<file path="config.mk">
export PLATFORM = asap7
export DESIGN_NAME = eda_pixel_loader
export DESIGN_NICKNAME = d
export VERILOG_FILES = /design/src/rtl/eda_pixel_loader.sv
export SDC_FILE = /design/constraint.sdc
export NUM_CORES = 1
export LEC_CHECK = 0
export ABC_AREA = 1
export BUFFER_PORTS_ARGS = -buffer_cell BUFx2_ASAP7_75t_R
export CAP_MARGIN = 20
export CORE_MARGIN = 3
export CORE_UTILIZATION = 49
export CORNER = BC
export DETAILED_ROUTE_END_ITERATION = 10
export GPL_TIMING_DRIVEN = 0
export PLACE_DENSITY = 0.8
export SLEW_MARGIN = 5
export SYNTH_ARGS = -nofsm -noshare
export SYNTH_HDL_FRONTEND = slang
export SYNTH_SLANG_ARGS = --single-unit
</file>
<file path="constraint.sdc">
# times in ps, capacitances in fF
create_clock -name clk -period 140 [get_ports clk]
set_input_delay 14 -clock clk [delete_from_list [all_inputs] [get_ports clk]]
set_output_delay 14 -clock clk [all_outputs]
set_load 10 [all_outputs]
</file>
<file path="src/rtl/eda_pixel_loader.sv">
// ---------------------------------------------------------------------------
// eda_pixel_loader
//   Upstream feeder for eda_regional_max. Takes a raster-order pixel stream
//   over a valid/ready handshake and turns it into the core's image-RAM write
//   port. After the last pixel of an M x N frame it pulses start, then holds
//   off the stream until the core reports done.
//
// Ports
//   clk         clock, all logic on posedge
//   reset_n     synchronous reset, active-low
//   s_valid     stream pixel valid
//   s_pixel     stream pixel, raster order (row 0 col 0 first)
//   s_ready     loader can accept a pixel (combinational: state == LOAD)
//   wr_addr     to core: {i, j} of the pixel being written
//   pixel_in    to core: write data
//   write_en    to core: one-cycle write strobe per pixel
//   start       to core: one-cycle frame start pulse
//   done        from core: regional-max result ready
//   busy        frame handed to core, waiting for done
//   frame_done  one-cycle pulse, frame completed
//
// Optional build macro EDA_LOADER_LAST_CHECK_EN adds:
//   s_last      in: end-of-frame marker, qualified by a transfer
//   frame_err   out: sticky framing error, cleared by the next transfer
//               that lands on address 0
// ---------------------------------------------------------------------------
module eda_pixel_loader #(
  parameter int M           = 16,
  parameter int N           = 16,
  parameter int PIXEL_WIDTH = 8,
  parameter int I_WIDTH     = 4,
  parameter int J_WIDTH     = 4,
  parameter int ADDR_WIDTH  = I_WIDTH + J_WIDTH
) (
  input  logic                   clk,
  input  logic                   reset_n,
  input  logic                   s_valid,
  input  logic [PIXEL_WIDTH-1:0] s_pixel,
  output logic                   s_ready,
  output logic [ADDR_WIDTH-1:0]  wr_addr,
  output logic [PIXEL_WIDTH-1:0] pixel_in,
  output logic                   write_en,
  output logic                   start,
  input  logic                   done,
  output logic                   busy,
  output logic                   frame_done
`ifdef EDA_LOADER_LAST_CHECK_EN
  ,
  input  logic                   s_last,
  output logic                   frame_err
`endif
);

  typedef enum logic [1:0] {
    ST_LOAD  = 2'd0,
    ST_START = 2'd1,
    ST_WAIT  = 2'd2
  } state_t;

  state_t                 state_reg;
  logic [I_WIDTH-1:0]     i_reg;
  logic [J_WIDTH-1:0]     j_reg;
  logic [ADDR_WIDTH-1:0]  wr_addr_reg;
  logic [PIXEL_WIDTH-1:0] pixel_reg;
  logic                   write_en_reg;
  logic                   start_reg;
  logic                   busy_reg;
  logic                   frame_done_reg;

  logic xfer;
  logic last_col;
  logic last_pix;
  logic clear_cnt;

  assign s_ready  = (state_reg == ST_LOAD);
  assign xfer     = s_valid && s_ready;
  assign last_col = (j_reg == J_WIDTH'(N - 1));
  assign last_pix = last_col && (i_reg == I_WIDTH'(M - 1));

`ifdef EDA_LOADER_LAST_CHECK_EN
  logic frame_err_reg;
  logic early_last;

  // An early s_last truncates the frame: counters restart but no start.
  assign early_last = s_last && !last_pix;
  assign clear_cnt  = last_pix || early_last;
  assign frame_err  = frame_err_reg;
`else
  assign clear_cnt  = last_pix;
`endif

  always_ff @(posedge clk) begin
    if (!reset_n) begin
      state_reg      <= ST_LOAD;
      i_reg          <= '0;
      j_reg          <= '0;
      wr_addr_reg    <= '0;
      pixel_reg      <= '0;
      write_en_reg   <= 1'b0;
      start_reg      <= 1'b0;
      busy_reg       <= 1'b0;
      frame_done_reg <= 1'b0;
    end else begin
      write_en_reg   <= xfer;
      start_reg      <= 1'b0;
      frame_done_reg <= 1'b0;

      // Address/data hold their last values when no pixel moves.
      if (xfer) begin
        wr_addr_reg <= {i_reg, j_reg};
        pixel_reg   <= s_pixel;
        if (clear_cnt) begin
          i_reg <= '0;
          j_reg <= '0;
        end else if (last_col) begin
          i_reg <= i_reg + 1'b1;
          j_reg <= '0;
        end else begin
          j_reg <= j_reg + 1'b1;
        end
      end

      // start is raised on the same edge that registers the last write, so
      // the core sees the final pixel and start together.
      case (state_reg)
        ST_LOAD: begin
          if (xfer && last_pix) begin
            state_reg <= ST_START;
            start_reg <= 1'b1;
            busy_reg  <= 1'b1;
          end
        end
        ST_START: begin
          state_reg <= ST_WAIT;
        end
        ST_WAIT: begin
          if (done) begin
            state_reg      <= ST_LOAD;
            busy_reg       <= 1'b0;
            frame_done_reg <= 1'b1;
          end
        end
        default: begin
          state_reg <= ST_LOAD;
          busy_reg  <= 1'b0;
        end
      endcase
    end
  end

`ifdef EDA_LOADER_LAST_CHECK_EN
  always_ff @(posedge clk) begin
    if (!reset_n) begin
      frame_err_reg <= 1'b0;
    end else if (xfer) begin
      // Setting takes priority over clearing on a first-pixel transfer.
      if (early_last || (last_pix && !s_last)) begin
        frame_err_reg <= 1'b1;
      end else if ((i_reg == '0) && (j_reg == '0)) begin
        frame_err_reg <= 1'b0;
      end
    end
  end
`endif

  assign wr_addr    = wr_addr_reg;
  assign pixel_in   = pixel_reg;
  assign write_en   = write_en_reg;
  assign start      = start_reg;
  assign busy       = busy_reg;
  assign frame_done = frame_done_reg;

endmodule
</file>
# ---- After elaboration in Yosys (flattened, before gate mapping)
# Index checks and enable logic that the tools add are counted.
dict set report classes {
  bitwise_logic 1
  n_mux 12
  reduce_logical 10
  n_eq_ne 6
  addsub 2
}
# cell n
set ops {}
lappend ops {{$mux W4} 4}
lappend ops {{$add A4 B1 Y4 const B} 2}
lappend ops {{$eq A4 B4 Y1 const B} 2}
lappend ops {{$reduce_and A2 Y1} 4}
lappend ops {{$pmux W2 S3} 1}
lappend ops {{$mux W1} 4}
lappend ops {{$mux W2} 2}
lappend ops {{$logic_and A1 B1 Y1} 3}
lappend ops {{$pmux W1 S3} 1}
lappend ops {{$reduce_and A3 Y1} 1}
lappend ops {{$eq A2 B1 Y1 const B} 1}
lappend ops {{$eq A2 B2 Y1 const B} 1}
lappend ops {{$logic_not A2 Y1} 1}
lappend ops {{$ne A2 B1 Y1 const B} 1}
lappend ops {{$ne A2 B2 Y1 const B} 1}
lappend ops {{$reduce_bool A2 Y1} 1}
lappend ops {{$not A1 Y1} 1}
dict set report totals {
  wordCells 40
  reg_bits 30
  inputBits 12
}

# ---- Logic depth before layout (Yosys ltp)
# Gate-level depths: netlist (run 1).
dict set report depth {
  word_depth 5
  mapped_depth 6
  mapped_depth_nobuf 5
}

# ---- Worst setup path after synthesis (run 1)
# OpenSTA, ideal clock, no wires.
dict set report synth_path {
  path_type {reg2reg}
  from {register state_reg[0]}
  to {register pixel_reg[7] (netlist: pixel_in[7])}
  required_time_ps 124.8
  t_arrival_ps 126.2
  setup_slack_ps -1.4
  setup_time_ps 15.2
  n_path_buf 1
  stages_incl_launch_ff 5
  cell_sequence {DFFHQNx1 > NAND3x2 > BUFx3 > OA21x2 > OA21x2}
}
dict set report synth_via {
  elab_chain_cells 2
}
# element line_no
set synth_rtl {}
lappend synth_rtl {{start: declaration} 60} ;# state_t state_reg;
lappend synth_rtl {{start signal: assignment} 94} ;# state_reg <= ST_LOAD;
lappend synth_rtl {{start signal: assignment} 128} ;# state_reg <= ST_START;
lappend synth_rtl {{start signal: assignment} 134} ;# state_reg <= ST_WAIT;
lappend synth_rtl {{$logic_not A2 Y1} 75} ;# assign s_ready = (state_reg == ST_LOAD);
lappend synth_rtl {{$logic_and A1 B1 Y1} 76} ;# assign xfer = s_valid && s_ready;
lappend synth_rtl {{end signal: assignment} 111} ;# pixel_reg <= s_pixel;
lappend synth_rtl {{end: declaration} 64} ;# logic [PIXEL_WIDTH-1:0] pixel_reg;
# Every way passes these cells.
# A chain may end at the register's enable or synchronous reset.

# ---- Worst setup path in the final report (run 1)
dict set report layout_path {
  from {register state_reg[0]}
  to {register i_reg[0]}
}
dict set report layout_via {
  elab_chain_cells 3
}
# element line_no
set layout_rtl {}
lappend layout_rtl {{$logic_not A2 Y1} 75}
lappend layout_rtl {{$logic_and A1 B1 Y1} 76}
lappend layout_rtl {{$reduce_and A2 Y1 (no line)} -}
lappend layout_rtl {{end signal: assignment} 116} ;# i_reg <= i_reg + 1'b1;
lappend layout_rtl {{end: declaration} 61} ;# logic [I_WIDTH-1:0] i_reg;
# Every way passes these cells.

==> results of run 1 <==
[final cells by class]
class                           instances  area [sq um]
Fill cell                             171          10.3
Sequential cell                        30          8.82
Multi-Input combinational cell         78          8.70
Timing Repair Buffer                   56          4.51
Inverter                               28          1.28
Tap cell                               44          1.28
Clock buffer                            8          1.15
Buffer                                  7         0.875
[per-stage QoR]
step | cells | hold slack [ps]
after global routing | 251 | 8.03
after detailed placement | 218 | 30.0
final | 251 | 10.6
after floorplan | 143 | 14.7
after CTS | 244 | 0.0180
after global placement | 218 | 29.1
[logic make-up (layout without fill, tap and decap cells)]
group / count (synthesis) / after routing / synth area share, %
AND/OR/NAND/NOR: 32 / 32 / 18.8
AO/OA/AOI/OAI: 43 / 43 / 23.0
buffers and inverters: 35 / 99 / 9.95
flip-flops: 30 / 30 / 45.6
XOR/XNOR: 3 / 3 / 2.58
[path summary, 6_finish.rpt]
| check | start | endpoint | slack (ps) |
|---|---|---|---|
| max | state_reg[0]$_SDFFE_PN0P_ | i_reg[0]$_SDFFE_PN0P_ | -4 |
| max reg2reg | state_reg[0]$_SDFFE_PN0P_ | i_reg[0]$_SDFFE_PN0P_ | -4 |
| min reg2reg | j_reg[3]$_SDFFE_PN0P_ | j_reg[3]$_SDFFE_PN0P_ | 43 |
| min | s_pixel[0] | pixel_in[0]$_SDFFE_PN0P_ | 11 |
[cells in the mapped netlist]
master / number / area (sq um)
NOR2x1: 7 / 0.612
DFFHQNx1: 30 / 8.75
AND4x1: 1 / 0.102
OR4x1: 1 / 0.102
AND2x2: 3 / 0.262
AOI21x1: 11 / 1.28
AO21x1: 11 / 0.962
BUFx3: 3 / 0.262
OA211x2: 1 / 0.117
BUFx2: 2 / 0.146
INVx1: 27 / 1.18
OAI21x1: 1 / 0.117
BUFx4f: 1 / 0.117
XOR2x1: 1 / 0.175
INVx2: 1 / 0.0583
NOR3x1: 2 / 0.321
NAND2x2: 1 / 0.146
AND3x1: 2 / 0.175
BUFx6f: 1 / 0.146
NAND2x1: 10 / 0.875
NOR2x2: 3 / 0.437
OA21x2: 19 / 1.94
XOR2x2: 2 / 0.321
NAND3x2: 2 / 0.583
[layer usage]
layer  vias to the layer above  wire length [microns]  global-route usage [%]
M7                           -                      0                       0
M6                           0                      0                       0
M5                           0                     24                    1.43
M4                          24                     45                    2.52
M3                          60                    205                    6.80
M2                         720                    163                    6.62
M1                         571                      -                       -
[worst register-to-register path, stage delays in order (launching register included)]
cell	delay (ps)
DFFHQNx2	53
NAND3x2	27
NOR2x2	25
XOR2x1	23
NOR2x1	9
[power breakdown]
part	total, mW	switching, mW	internal (mW)
logic	0.129	0.0772	0.0522
registers	0.341	0.00721	0.334
clock network	0.328	0.121	0.207
[repair_timing]
item | 4_1_cts | 5_1_grt
gates resized for setup | 15 | 4
hold endpoints to repair | 8 | 7
endpoints found under the setup margin | 16 | 26
cloned | 1 | 1
pin swaps | 4 | 10
hold buffers | 9 | 2
setup buffers | 8 | 4
==> metrics.md, run 1 <==
| Metric | Value |
|---|---|
| Status | `finished with violations` |
| Failing checks | `setup timing` |
| Seq cells post-synth | `30` |
| Tot Pwr | `0.799 mW` |
| Detailed placement HPWL | `308 microns` |
| Post-synthesis sequential area ratio | `45.6%` |
| CTS tree | `built` |
| TritonCTS buffer count | `5` |
| Setup TNS | `-18.8 ps` |
| Syn_area_per_cell | `0.134 sq um` |
| CP Launch Type | `register` |
| Fmax achieved | `6950 MHz` |
| RSZ-0062 raised after global routing | `true` |
| Area Overhead vs Synth | `38.8%` |
| Number of global-route vias before repair | `1351` |
| CP max stage delay | `53 ps` |
| Worst setup path class | `reg2reg` |
| Iter 0 DRT Violations | `6` |
| Cell Area, Synth | `19.2 sq um` |
| Routed len/inst | `1.75 microns` |
| NumNets Final | `218` |
| Die Y | `12.3 microns` |
| CP delay by family, top | `simple AND/OR/NAND/NOR gates` |
| Core box area | `36.9 sq um` |
| Most frequent cells in the layout | `BUFx2 (48), INVx1 (26), DFFHQNx1 (25)` |
| Total I/O pin count | `33` |
| Grt total ovfl | `0` |
| Leakage power | `17.2 nW` |
| Worst path depth | `4` |
| Detailed-route via count | `1375` |
| Place WS | `-8.93 ps` |
| Number of routed nets with antenna violations | `0` |
| Die Area | `150 sq um` |
| Routed vias/inst | `5.48` |
| CP bufs+invs | `0` |
| Final Cell Area | `26.6 sq um` |
| Minimum clock period | `144 ps` |
| Port Buf Inserts | `31` |
| Critical Path RT | `170 ps` |
| Sink Count | `30` |
| Total track usage | `3.54%` |
| MaxCap Viol Count | `0` |
| Clk slew on worst S/H paths | `23 ps` |
| Share of cells above drive strength 1 | `53.6%` |
| Die span in x | `12.3 microns` |
| First-pass GRT wire length | `668 microns` |
| Commonest non-fill, non-tap cell in the layout | `BUFx2` |
| Syn Inst Count | `143` |
| WHS Path Cells | `4` |
| CP Capture Type | `register` |
| Cell Chain, Critical Path | `NAND3x2, NOR2x2, XOR2x1, NOR2x1` |
| Final hold viol count | `0` |
| Clock Latency Late Sink | `38 ps` |
| Antenna diodes | `0` |
| Drt drc | `0` |
| HP Class | `in2reg` |
| Clock root cell | `BUFx2` |
| Max Slew Vio Count | `0` |
| H-tree levels | `2` |
| Worst EP arrival | `174 ps` |
| DR pass1 iterations | `2` |
| Worst setup margin | `-3.81 ps` |
| Clock skew | `2.91 ps` |
| Final wirelength | `439 microns` |
| RD Place Congestion | `0.507` |
| Largest net degree at the start of global routing | `11` |
| Max VDD drop | `0.0118 V` |
| Syn nets | `155` |
| End-of-flow core utilization | `72.2%` |
| Site Rows | `22` |
| Clock tree buffer depth | `2` |
| Final period utilization | `103%` |
| Crit-path max FO | `6` |
| Power Dens Cells | `30000 nW/um^2` |
| Final-report setup violation count | `13` |
| Worst Reg-to-Reg Cells | `4` |
| Slowest cell on the critical path | `DFFHQNx2` |
| Synth warn | `1` |
| Max_slew headroom | `88.4%` |
| Slew @ Worst Pin | `37.2 ps` |
| Area post-placement | `22.8 sq um` |
| Initial Util | `52.0%` |
| Yosys cell types | `24` |
Power figures use the tool's default switching activity.
==> inputs of run 2 (changes only) <==
--- a/config.mk
+++ b/config.mk
@@ -9,11 +9,12 @@
 export BUFFER_PORTS_ARGS = -buffer_cell BUFx2_ASAP7_75t_R
 export CAP_MARGIN = 20
 export CORE_MARGIN = 3
-export CORE_UTILIZATION = 49
+export CORE_UTILIZATION = 54
 export CORNER = BC
+export CTS_CLUSTER_SIZE = 28
 export DETAILED_ROUTE_END_ITERATION = 10
 export GPL_TIMING_DRIVEN = 0
-export PLACE_DENSITY = 0.8
+export PLACE_DENSITY = 0.83
 export SLEW_MARGIN = 5
 export SYNTH_ARGS = -nofsm -noshare
 export SYNTH_HDL_FRONTEND = slang
==> constraint.sdc (replaced) <==
# times in ps, capacitances in fF
create_clock -name clk -period 137 [get_ports clk]
set_input_delay 13.7 -clock clk [delete_from_list [all_inputs] [get_ports clk]]
set_output_delay 13.7 -clock clk [all_outputs]
set_load 10 [all_outputs]
==> metrics.md, run 2 (synthesis results as in run 1) <==
| Metric | Value |
|---|---|
| Status | `finished with violations (unchanged)` |
| Failing checks | `setup timing (unchanged)` |
| Die Y | `12.0 microns (was 12.3 microns)` |
| Number of global-route vias before repair | `1284 (was 1351)` |
| # fillers | `162 (was 171)` |
| Most frequent cells in the layout | `BUFx2 (47), INVx1 (27), DFFHQNx1 (25) (was BUFx2 (48), INVx1 (26), DFFHQNx1 (25))` |
| Max VDD drop | `0.0151 V (was 0.0118 V)` |
| Antenna diodes | `0 (unchanged)` |
| Setup TNS | `-122 ps (was -18.8 ps)` |
| Port Buf Inserts | `31 (unchanged)` |
| Die Area | `143 sq um (was 150 sq um)` |
| Share of cells above drive strength 1 | `51.0% (was 53.6%)` |
| HP Class | `in2reg (unchanged)` |
| DR pass1 iterations | `2 (unchanged)` |
| Sink Count | `30 (unchanged)` |
| Crit-path max FO | `10 (was 6)` |
| Drt drc | `0 (unchanged)` |
| Area Overhead vs Synth | `29.9% (was 38.8%)` |
| Clock root cell | `BUFx2 (unchanged)` |
| Max_slew headroom | `87.2% (was 88.4%)` |
| Site Rows | `21 (was 22)` |
| CP max stage delay | `44 ps (was 53 ps)` |
| Clock skew | `3.16 ps (was 2.91 ps)` |
| First-pass GRT wire length | `632 microns (was 668 microns)` |
| Final-report setup violation count | `25 (was 13)` |
| Iter 0 DRT Violations | `20 (was 6)` |
| Die span in x | `12.0 microns (was 12.3 microns)` |
| Detailed placement HPWL | `310 microns (was 308 microns)` |
| Internal power contribution | `0.468 mW (was 0.594 mW)` |
| Slew @ Worst Pin | `40.9 ps (was 37.2 ps)` |
| Cell Chain, Critical Path | `BUFx3, NAND3x2, BUFx6f, OR4x1, AOI21x1 (was NAND3x2, NOR2x2, XOR2x1, NOR2x1)` |
| Max Slew Vio Count | `0 (unchanged)` |
| Grt total ovfl | `0 (unchanged)` |
| Place WS | `-7.87 ps (was -8.93 ps)` |
| End-of-flow core utilization | `74.7% (was 72.2%)` |
| CP Capture Type | `register (unchanged)` |
| NumNets Final | `208 (was 218)` |
| Total track usage | `3.56% (was 3.54%)` |
| Clk slew on worst S/H paths | `19 ps (was 23 ps)` |
| Total I/O pin count | `33 (unchanged)` |
| Fmax achieved | `6850 MHz (was 6950 MHz)` |
| Number of routed nets with antenna violations | `0 (unchanged)` |
| Clock power share | `27.7% (was 41.1%)` |
| H-tree levels | `2 (unchanged)` |
| Largest net degree at the start of global routing | `11 (unchanged)` |
| Detailed-route via count | `1359 (was 1375)` |
| Worst setup path class | `reg2reg (unchanged)` |
| Slowest cell on the critical path | `DFFHQNx1 (was DFFHQNx2)` |
| Power Dens Cells | `26500 nW/um^2 (was 30000 nW/um^2)` |
| MaxCap Viol Count | `0 (unchanged)` |
| Commonest non-fill, non-tap cell in the layout | `BUFx2 (unchanged)` |
| Switching Share | `29.2% (was 25.7%)` |
| Final period utilization | `107% (was 103%)` |
| Core box area | `33.4 sq um (was 36.9 sq um)` |
| Comb pwr share | `19.6% (was 16.2%)` |
| Final Cell Area | `24.9 sq um (was 26.6 sq um)` |
| Worst EP arrival | `174 ps (about the same)` |
| Routed vias/inst | `5.71 (was 5.48)` |
| CP Launch Type | `register (unchanged)` |
| CTS tree | `built (unchanged)` |
| Flop pwr share | `52.8% (was 42.7%)` |
| Final wirelength | `407 microns (was 439 microns)` |
| Clock Latency Late Sink | `37 ps (was 38 ps)` |
| Leakage power | `15.0 nW (was 17.2 nW)` |
| RSZ-0062 raised after global routing | `true (unchanged)` |
| Initial Util | `57.5% (was 52.0%)` |
| Clock tree buffer depth | `2 (unchanged)` |
| RD Place Congestion | `0.456 (was 0.507)` |
| Critical Path RT | `165 ps (was 170 ps)` |
| Area post-placement | `22.9 sq um (was 22.8 sq um)` |
| Minimum clock period | `146 ps (was 144 ps)` |
| Final hold viol count | `0 (unchanged)` |
| Routed len/inst | `1.71 microns (was 1.75 microns)` |
| Worst setup margin | `-9.07 ps (was -3.81 ps)` |
| TritonCTS buffer count | `5 (unchanged)` |
| Psw | `0.193 mW (was 0.205 mW)` |
==> run 2: cell count changes in the layout (fill, tap and decap cells not counted) <==
cell and change:
BUFx3 -7, AND2x2 +1, AND2x4 -1, BUFx12 -1, BUFx12f -1, BUFx2 -1
BUFx24 -1, INVx1 +1, INVx2 -1, NAND2x1 -1, NAND2x2 +1
==> run 2: metal layers <==
metal | vias to the layer above | share of wire [%] | GRT usage, % | wire length [microns]
M1 | 548 | - | - | -
M2 | 718 | 36 | 7.16 | 147
M3 | 73 | 46 | 6.72 | 188
M4 | 20 | 13 | 2.37 | 51
M5 | 0 | 4.9 | 1.22 | 20
M6 | 0 | 0 | 0 | 0
M7 | - | 0 | 0 | 0
==> run 2: cell type report <==
class                           instances  area, sq um  share of cell area (%)
Inverter                               28         1.27                    5.09
Buffer                                  7        0.875                    3.51
Tap cell                               42         1.22                    4.91
Clock buffer                            7        0.554                    2.22
Multi-Input combinational cell         78         8.70                    34.9
Timing Repair Buffer                   46         3.48                    14.0
Sequential cell                        30         8.82                    35.4
==> run 2: metrics by stage <==
stage          instances  hold slack (ps)  power [mW]
2_1_floorplan        143             14.4       0.454
3_3_place_gp         216             28.8       0.479
3_5_place_dp         216             29.1       0.480
4_1_cts              230           0.0370       0.658
5_1_grt              238           -0.530       0.681
6_report             238             2.03       0.661
==> run 2: power by group through the flow <==
| stage | clock network, mW | registers, mW | logic [mW] |
|---|---|---|---|
| 6_report | 0.183 | 0.349 | 0.129 |
| 5_1_grt | 0.197 | 0.349 | 0.135 |
| 4_1_cts | 0.185 | 0.349 | 0.124 |
| 3_5_place_dp | 0 | 0.361 | 0.119 |
| 3_3_place_gp | 0 | 0.361 | 0.118 |
| 2_1_floorplan | 0 | 0.360 | 0.0933 |
==> run 2: what timing repair did <==
item	4_1_cts	5_1_grt
cloned	1	0
resized for setup	8	1
pin swaps	6	2
hold buffers	1	8
setup buffers	5	0
endpoints found under the hold margin	1	8
endpoints found under the setup margin	23	28
==> run 2: final timing paths <==
| path | startpoint | to | slack (ps) | cells after the start |
|---|---|---|---|---|
| worst max-delay path | state_reg[1]$_SDFFE_PN0P_ | j_reg[3]$_SDFFE_PN0P_ | -9 | 5 |
| worst min-delay path | s_pixel[3] | pixel_in[3]$_SDFFE_PN0P_ | 2 | 3 |
| worst max register to register | state_reg[1]$_SDFFE_PN0P_ | j_reg[3]$_SDFFE_PN0P_ | -9 | 5 |
| worst min register to register | j_reg[3]$_SDFFE_PN0P_ | wr_addr[3]$_SDFFE_PN0P_ | 43 | 1 |
==> run 2: worst max-delay path: cells and delay by family, from the launching register on <==
kind / cells / cell delay, ps
AOI/OAI and AO/OA: 1 / 10
and+or+nand+nor: 2 / 42
DFF: 1 / 44
buffers and inverters: 2 / 39
